**config.mk**
```make
export PLATFORM = asap7
export DESIGN_NAME = uart_rx_frame_ctrl
export DESIGN_NICKNAME = d
export VERILOG_FILES = /design/src/rtl/uart_rx_frame_ctrl.sv
export SDC_FILE = /design/constraint.sdc
export NUM_CORES = 1
export LEC_CHECK = 0
export BUFFER_PORTS_ARGS = -buffer_cell BUFx2_ASAP7_75t_R
export CAP_MARGIN = 30
export CORE_MARGIN = 1
export CORE_UTILIZATION = 56
export CORNER = TC
export DETAILED_ROUTE_END_ITERATION = 10
export GPL_TIMING_DRIVEN = 1
export PLACE_DENSITY = 0.81
export SYNTH_ARGS = -nofsm -noshare
export SYNTH_HDL_FRONTEND = slang
export SYNTH_SLANG_ARGS = --single-unit
```
**constraint.sdc**
```tcl
# times in ps, capacitances in fF
create_clock -name clk -period 287 [get_ports clk]
set_input_delay 43.05 -clock clk [delete_from_list [all_inputs] [get_ports clk]]
set_output_delay 43.05 -clock clk [all_outputs]
set_load 0.5 [all_outputs]
```
**src/rtl/uart_rx_frame_ctrl.sv**
```systemverilog
// Frame sequencer behind the UART receiver: sync hunt, DEPTH-byte assembly, valid/ready output.
// Define UART_FRAME_CSUM_EN to require a trailing modulo-2^WIDTH checksum byte per frame.
module uart_rx_frame_ctrl #(
    parameter int unsigned      WIDTH       = 8,
    parameter int unsigned      DEPTH       = 4,
    parameter logic [WIDTH-1:0] SYNC_BYTE   = 8'hA5,
    parameter int unsigned      TIMEOUT_CYC = 1000
) (
    input  logic                   clk,
    input  logic                   arstn,
    input  logic                   i_rx_valid,
    input  logic [WIDTH-1:0]       i_rx_data,
    output logic                   o_frm_valid,
    input  logic                   i_frm_ready,
    output logic [DEPTH*WIDTH-1:0] o_frm_data,
    output logic                   o_busy,
    output logic                   o_err_timeout,
    output logic                   o_err_csum,
    output logic [7:0]             o_drop_cnt
);

    // state   | meaning
    // IDLE    | hunting for SYNC_BYTE
    // COLLECT | storing payload bytes at r_idx
    // CSUM    | waiting for the trailing checksum byte (checksum build only)
    // HOLD    | frame presented, waiting for i_frm_ready

    localparam int unsigned IDX_W = (DEPTH > 1) ? $clog2(DEPTH) : 1;
    localparam int unsigned TMO_W = $clog2(TIMEOUT_CYC);

    typedef enum logic [1:0] {
        ST_IDLE    = 2'd0,
        ST_COLLECT = 2'd1,
        ST_HOLD    = 2'd2
`ifdef UART_FRAME_CSUM_EN
        , ST_CSUM  = 2'd3
`endif
    } state_t;

    state_t                 r_state;
    state_t                 w_state_nxt;
    logic [IDX_W-1:0]       r_idx;
    logic [TMO_W-1:0]       r_tmo_cnt;
    logic [TMO_W-1:0]       w_tmo_nxt;
    logic [DEPTH*WIDTH-1:0] r_frm_data;
    logic [7:0]             r_drop_cnt;
    logic                   r_err_timeout;
    logic                   r_err_csum;
    logic                   w_store;
    logic                   w_last;
    logic                   w_tmo_hit;
    logic                   w_timeout;
    logic                   w_csum_bad;
    logic                   w_drop;
`ifdef UART_FRAME_CSUM_EN
    logic [WIDTH-1:0]       r_sum;
`endif

    always_ff @(posedge clk or negedge arstn) begin
        if (!arstn) begin
            r_state <= ST_IDLE;
        end else begin
            r_state <= w_state_nxt;
        end
    end

    always_comb begin
        w_state_nxt = r_state;
        w_store     = 1'b0;
        w_timeout   = 1'b0;
        w_csum_bad  = 1'b0;
        w_drop      = 1'b0;
        w_tmo_nxt   = '0;
        w_last      = (r_idx == IDX_W'(DEPTH - 1));
        w_tmo_hit   = (r_tmo_cnt == TMO_W'(TIMEOUT_CYC - 1));
        case (r_state)
            ST_IDLE: begin
                if (i_rx_valid && (i_rx_data == SYNC_BYTE)) begin
                    w_state_nxt = ST_COLLECT;
                end
            end
            ST_COLLECT: begin
                // an arriving byte always beats a simultaneous expiry
                if (i_rx_valid) begin
                    w_store = 1'b1;
                    if (w_last) begin
`ifdef UART_FRAME_CSUM_EN
                        w_state_nxt = ST_CSUM;
`else
                        w_state_nxt = ST_HOLD;
`endif
                    end
                end else if (w_tmo_hit) begin
                    w_timeout   = 1'b1;
                    w_state_nxt = ST_IDLE;
                end else begin
                    w_tmo_nxt = r_tmo_cnt + TMO_W'(1);
                end
            end
`ifdef UART_FRAME_CSUM_EN
            ST_CSUM: begin
                if (i_rx_valid) begin
                    if (i_rx_data == r_sum) begin
                        w_state_nxt = ST_HOLD;
                    end else begin
                        w_csum_bad  = 1'b1;
                        w_state_nxt = ST_IDLE;
                    end
                end else if (w_tmo_hit) begin
                    w_timeout   = 1'b1;
                    w_state_nxt = ST_IDLE;
                end else begin
                    w_tmo_nxt = r_tmo_cnt + TMO_W'(1);
                end
            end
`endif
            ST_HOLD: begin
                w_drop = i_rx_valid;
                if (i_frm_ready) begin
                    w_state_nxt = ST_IDLE;
                end
            end
            default: begin
                w_state_nxt = ST_IDLE;
            end
        endcase
    end

    always_ff @(posedge clk or negedge arstn) begin
        if (!arstn) begin
            r_idx         <= '0;
            r_tmo_cnt     <= '0;
            r_frm_data    <= '0;
            r_drop_cnt    <= 8'd0;
            r_err_timeout <= 1'b0;
            r_err_csum    <= 1'b0;
        end else begin
            r_tmo_cnt     <= w_tmo_nxt;
            r_err_timeout <= w_timeout;
            r_err_csum    <= w_csum_bad;
            if (w_store) begin
                r_idx <= w_last ? '0 : r_idx + IDX_W'(1);
            end else if (w_timeout) begin
                r_idx <= '0;
            end
            for (int k = 0; k < DEPTH; k++) begin
                if (w_store && (r_idx == IDX_W'(k))) begin
                    r_frm_data[k*WIDTH +: WIDTH] <= i_rx_data;
                end
            end
            if (w_drop && (r_drop_cnt != 8'hFF)) begin
                r_drop_cnt <= r_drop_cnt + 8'd1;
            end
        end
    end

`ifdef UART_FRAME_CSUM_EN
    // running sum restarts every time the hunt restarts
    always_ff @(posedge clk or negedge arstn) begin
        if (!arstn) begin
            r_sum <= '0;
        end else if (r_state == ST_IDLE) begin
            r_sum <= '0;
        end else if (w_store) begin
            r_sum <= r_sum + i_rx_data;
        end
    end
    assign o_err_csum = r_err_csum;
`else
    assign o_err_csum = 1'b0;
`endif

    assign o_frm_valid   = (r_state == ST_HOLD);
    assign o_busy        = (r_state != ST_IDLE);
    assign o_frm_data    = r_frm_data;
    assign o_err_timeout = r_err_timeout;
    assign o_drop_cnt    = r_drop_cnt;

endmodule
```
==> results of run 1 <==
[power by group]
part | switching (uW) | total (uW) | internal [uW]
Combinational | 35.9 | 73.3 | 37.4
Sequential | 11.1 | 197 | 186
Clock | 72.9 | 107 | 33.8
Total | 120 | 377 | 257
[repair_timing]
action                                 in CTS  in global routing
hold buffers                                7                  2
setup buffers                               0                  0
endpoints found under the hold margin      33                  5
[registers in the layout (all words and copies together) (netlist names)]
name           flops
r_idx              2
r_state            2
o_frm_data        32
r_tmo_cnt         10
o_err_timeout      1
o_drop_cnt         8
[stage by stage]
| stage | setup WS [ps] | util | total power, uW | instance area, um2 | hold slack (ps) |
|---|---|---|---|---|---|
| floorplan | 34.6 | - | 244 | 40.3 | 21.9 |
| finish | 24.9 | 0.710 | 377 | 47.2 | 2.30 |
| CTS | 23.2 | 0.708 | 378 | 47.1 | 1.26 |
| detailed placement | 31.3 | 0.689 | 275 | 45.8 | 59.4 |
| global placement | 35.2 | 0.689 | 274 | 45.8 | 60.0 |
| global route | 16.2 | 0.710 | 390 | 47.2 | 0.300 |
[worst reg2reg max path, stage delays in order, from the launching register on]
cell         delay (ps)
DFFASRHQNx1          77
OR5x1                66
OR4x1                56
OAI21x1              18
AND3x1               28
[final cells by class]
| type | count | area, um2 |
|---|---|---|
| fill | 358 | 19.3 |
| multi-input combinational | 141 | 13.6 |
| sequential | 55 | 20.8 |
| tie | 56 | 2.45 |
| clock inverter | 2 | 0.190 |
| clock buffer | 6 | 0.539 |
| tap | 60 | 1.75 |
| inverter | 54 | 2.36 |
| timing repair buffer | 72 | 5.44 |
[routing by layer]
layer  wire [um]  GRT usage
M4            75     0.0288
M5            23     0.0221
M3           342      0.173
M7             0          0
M6             0          0
M2           225      0.175
[cells by family (layout without fill, tap and decap cells)]
| kind of cell | Yosys count | in the layout | share of synthesized area |
|---|---|---|---|
| other | 2 | 56 | 0.00230 |
| buffers and inverters | 66 | 134 | 0.0898 |
| xor gates and xnor gates | 5 | 5 | 0.0211 |
| DFF | 55 | 55 | 0.549 |
| and+or+nand+nor | 90 | 90 | 0.221 |
| AOI/OAI and AO/OA | 46 | 46 | 0.117 |
[final timing paths]
kind                                           start                   endpoint  slack [ps]  cells past startpoint
max reg2reg                   r_tmo_cnt[4]$_DFF_PN0_     r_tmo_cnt[9]$_DFF_PN0_          27                      4
max                           r_state[1]$_DFFE_PN0P_                o_frm_valid          25                      3
max in group asynchronous                      arstn     r_tmo_cnt[8]$_DFF_PN0_         186                      3
min                                     i_rx_data[7]  o_frm_data[7]$_DFFE_PN0P_           2                      2
min reg2reg                o_drop_cnt[7]$_DFFE_PN0P_  o_drop_cnt[7]$_DFFE_PN0P_          59                      1
min in group asynchronous                      arstn  o_frm_data[9]$_DFFE_PN0P_           9                      2
[cells in the mapped netlist, drive strengths merged]
cell,count,share of area
TIEHI,1,0.0012
INV,54,0.062
BUF,12,0.028
NOR2,26,0.060
XNOR2,4,0.017
OR3,9,0.021
AO21,23,0.053
AND2,5,0.012
OA21,17,0.046
AND3,11,0.025
XOR2,1,0.0042
AOI21,1,0.0031
OAI21,4,0.012
OA211,1,0.0031
NAND2,21,0.048
AND4,3,0.0081
OR2,2,0.0046
OR5,5,0.015
OR4,6,0.016
AND5,2,0.011
TIELO,1,0.0012
DFFASRHQN,55,0.55
==> run metrics, run 1 <==
crit path cell chain=INVx1 > AND2x2 > BUFx2; H-Tree Level Count=2; crit-path max FO=7; first-pass GRT wire length=~1100 um; Hold Fails Final Rpt=0; Mapped Cells=264; Die Wd=10.2 um; Nets=397; synthesized area per cell=0.144 um2; worst-skew pair later-pin latency=60 ps; Final ANT Viol Nets=0; Clock Tree Buf Depth=2; startpoint types=flop; Port Buffer Count=54; Seq/Total Area, Yosys=0.549; Fmax=roughly 3800 MHz; RSZ-0062 raised after global routing=no; ratio of cells with drive above 1 in the final layout=0.288; largest net degree at the start of global routing=30; DRC viols=0; total gr overflow=0; yosys warns=1; skew final=7.71 ps; CTS tree=done; I/O pin count=56; Leakage=0.0346 uW; Worst Path Class, Setup=reg -> out; CP peak stage delay=90 ps; Diodes inserted=0; leading cell type in the layout, fill and taps excluded=BUFx2; total number of vias=2602; maximum vdd drop=around 2.5 mV; Setup TNS=0 ps; Post-Layout Cell Count=446; status=finished clean; most frequent cells in the layout=BUFx2, DFFASRHQNx1, TIEHIx1; dpl cells=429; Worst EP arrival=219 ps; vias in the first global route=2415; Syn-to-layout area delta=24.3%; Via density=5.83; Rows=30; worst path required time=approximately 240 ps; crit path max-delay cell type=DFFASRHQNx1; Yosys cell types=25; DIE AREA=105 um2; cell family with most CP delay=flip-flops; Detailed Place HPWL=508 um; relative slew slack=0.597; Power Density=7990 mW/mm2; CTS root buffer=BUFx2; clk sink count=55; per-cell routed wire length=around 1.5 um; Slew Viols, Final=0; initial drt markers=a little over 100; DRT Pass-1 Iters=3; Initial Util=0.571; Worst setup EP type=output pin; worst hold path class=in -> reg; Final Cycle Share=0.913; CTS resizes=0; Yosys reg bits=55; Worst-path clk slew=52 ps; Chip Height=10.2 um; synthesized area=around 38 um2; Worst-Margin Slew=129 ps; Final setup viols=0; min cycle time layout=262 ps; CTS Buf Count=5; core area=66.5 um2; GRT Overall Usage=0.0817; worst path buffer plus inverter count=2; number of max-cap violations=0; Final Wtd Congestion=0.516; routed wire length=667 um
Note: power is estimated with default switching activity, not from simulation.
==> run 2, diff against run 1 <==
--- a/config.mk
+++ b/config.mk
@@ -7,6 +7,7 @@
 export LEC_CHECK = 0
 export BUFFER_PORTS_ARGS = -buffer_cell BUFx2_ASAP7_75t_R
 export CAP_MARGIN = 30
+export CORE_ASPECT_RATIO = 2
 export CORE_MARGIN = 1
 export CORE_UTILIZATION = 56
 export CORNER = TC
==> run metrics, run 2 (synthesized netlist as in run 1, its figures left out) <==
Final setup viols=0; CTS tree=done; Hold Fails Final Rpt=0; DRC viols=0; ratio of cells with drive above 1 in the final layout=0.269; largest net degree at the start of global routing=56; Worst-Margin Slew=169 ps; min cycle time layout=~260 ps; Rows=42; Power Density=7810 mW/mm2; per-cell routed wire length=1.50 um; crit path cell chain=OR4x1 > OR5x1 > OR4x1 > OA21x2; worst path buffer plus inverter count=0; total gr overflow=0; cell family with most CP delay=simple AND/OR/NAND/NOR gates; R2R Setup Slk=26 ps; total number of vias=2523; number of max-cap violations=0; Diodes inserted=0; Die Wd=7.82 um; Syn-to-layout area delta=24.1%; H-Tree Level Count=2; Initial Util=0.580; clk sink count=55; dpl cells=454; CTS Buf Count=5; Nets=389; skew final=3.75 ps; Final Cycle Share=0.908; Slew Viols, Final=0; max reg flops=32; # hold bufs at CTS=0; Worst Path Class, Setup=reg -> reg; Via density=5.48; Clock Tree Buf Depth=2; Port Buffer Count=54; status=finished clean; Fillers=384; most frequent cells in the layout=BUFx2, DFFASRHQNx1, TIEHIx1; Chip Height=approximately 14 um; area of the multi-input gates=roughly 14 um2; worst hold path class=in -> reg; worst path required time=344 ps; crit-path max FO=5; Worst-path clk slew=27 ps; core area=65.5 um2; Reg area=roughly 21 um2; Final Wtd Congestion=0.530; Setup TNS=0 ps; DIE AREA=107 um2; Post-Layout Cell Count=460; CTS resizes=0; Leakage=about 0.034 uW; vias in the first global route=2399; most frequent CP cell=OR4x1; startpoint types=flop; routed wire length=690 um; Final ANT Viol Nets=0; GRT Overall Usage=0.0831; first-pass GRT wire length=roughly 1100 um; DRT Pass-1 Iters=4; maximum vdd drop=roughly 5.5 mV; Pwr Total=368 uW; initial drt markers=11; Fmax=3840 MHz; Detailed Place HPWL=530 um; RSZ-0062 raised after global routing=no; worst-skew pair later-pin latency=58 ps; I/O pin count=56; crit path max-delay cell type=DFFASRHQNx1; Setup Fix Bufs, Post-CTS=0; CTS root buffer=BUFx4; Worst setup EP type=flop; relative slew slack=0.472; Worst EP arrival=317 ps; CP peak stage delay=72 ps
run 2: changes by cell type in the layout (fill, tap and decap cells not counted):
cell | before | now
BUFx3 | 8 | 10
BUFx2 | 68 | 55
BUFx4 | 0 | 5
BUFx6f | 1 | 0
INVx5 | 1 | 0
INVx4 | 1 | 0
BUFx8 | 1 | 0
run 2: where the power goes:
group          internal, uW  switching [uW]  leakage, uW
registers               187            10.7      0.00955
logic                  35.6            35.7       0.0237
clock network          35.4            63.6     0.000665
total                   258             110       0.0339
run 2: area by class of cell:
cell class                      instances  share of cell area
Multi-Input combinational cell        141               0.289
Tap cell                               84              0.0520
Sequential cell                        55               0.442
Timing Repair Buffer                   64               0.102
Inverter                               54              0.0501
Clock buffer                            6              0.0124
Tie cell                               56              0.0520
run 2: final timing paths:
kind	start	cells after the start	end
max	o_drop_cnt[0]$_DFFE_PN0P_	4	o_drop_cnt[6]$_DFFE_PN0P_
min	i_rx_data[1]	2	o_frm_data[1]$_DFFE_PN0P_
max reg2reg	o_drop_cnt[0]$_DFFE_PN0P_	4	o_drop_cnt[6]$_DFFE_PN0P_
min reg2reg	o_drop_cnt[7]$_DFFE_PN0P_	1	o_drop_cnt[7]$_DFFE_PN0P_
max in group asynchronous	arstn	2	o_drop_cnt[7]$_DFFE_PN0P_
min in group asynchronous	arstn	2	o_frm_data[11]$_DFFE_PN0P_
run 2: per-stage QoR:
step | cell area, um2 | hold slack, ps | worst slack [ps] | util
2_1_floorplan | 40.3 | 21.9 | 34.6 | -
3_3_place_gp | 46.6 | 60.8 | 34.1 | 0.711
3_5_place_dp | 46.6 | 61.3 | 31.0 | 0.711
4_1_cts | 47.1 | 3.46 | 26.9 | 0.719
5_1_grt | 47.1 | 1.41 | 21.3 | 0.719
6_report | 47.1 | 4.10 | 26.4 | 0.719
run 2: routing by layer:
| layer | track usage | wire length [um] | vias to the layer above |
|---|---|---|---|
| M1 | - | - | 997 |
| M2 | 0.149 | 210 | 1353 |
| M3 | 0.190 | 383 | 135 |
| M4 | 0.0292 | 61 | 38 |
| M5 | 0.0355 | 35 | 0 |
| M6 | 0 | 0 | 0 |
| M7 | 0 | 0 | - |
run 2: worst reg2reg max path, stage delays in order (launching register included):
cell         delay (ps)
DFFASRHQNx1          72
OR4x1                54
OR5x1                70
OR4x1                45
OA21x2               19
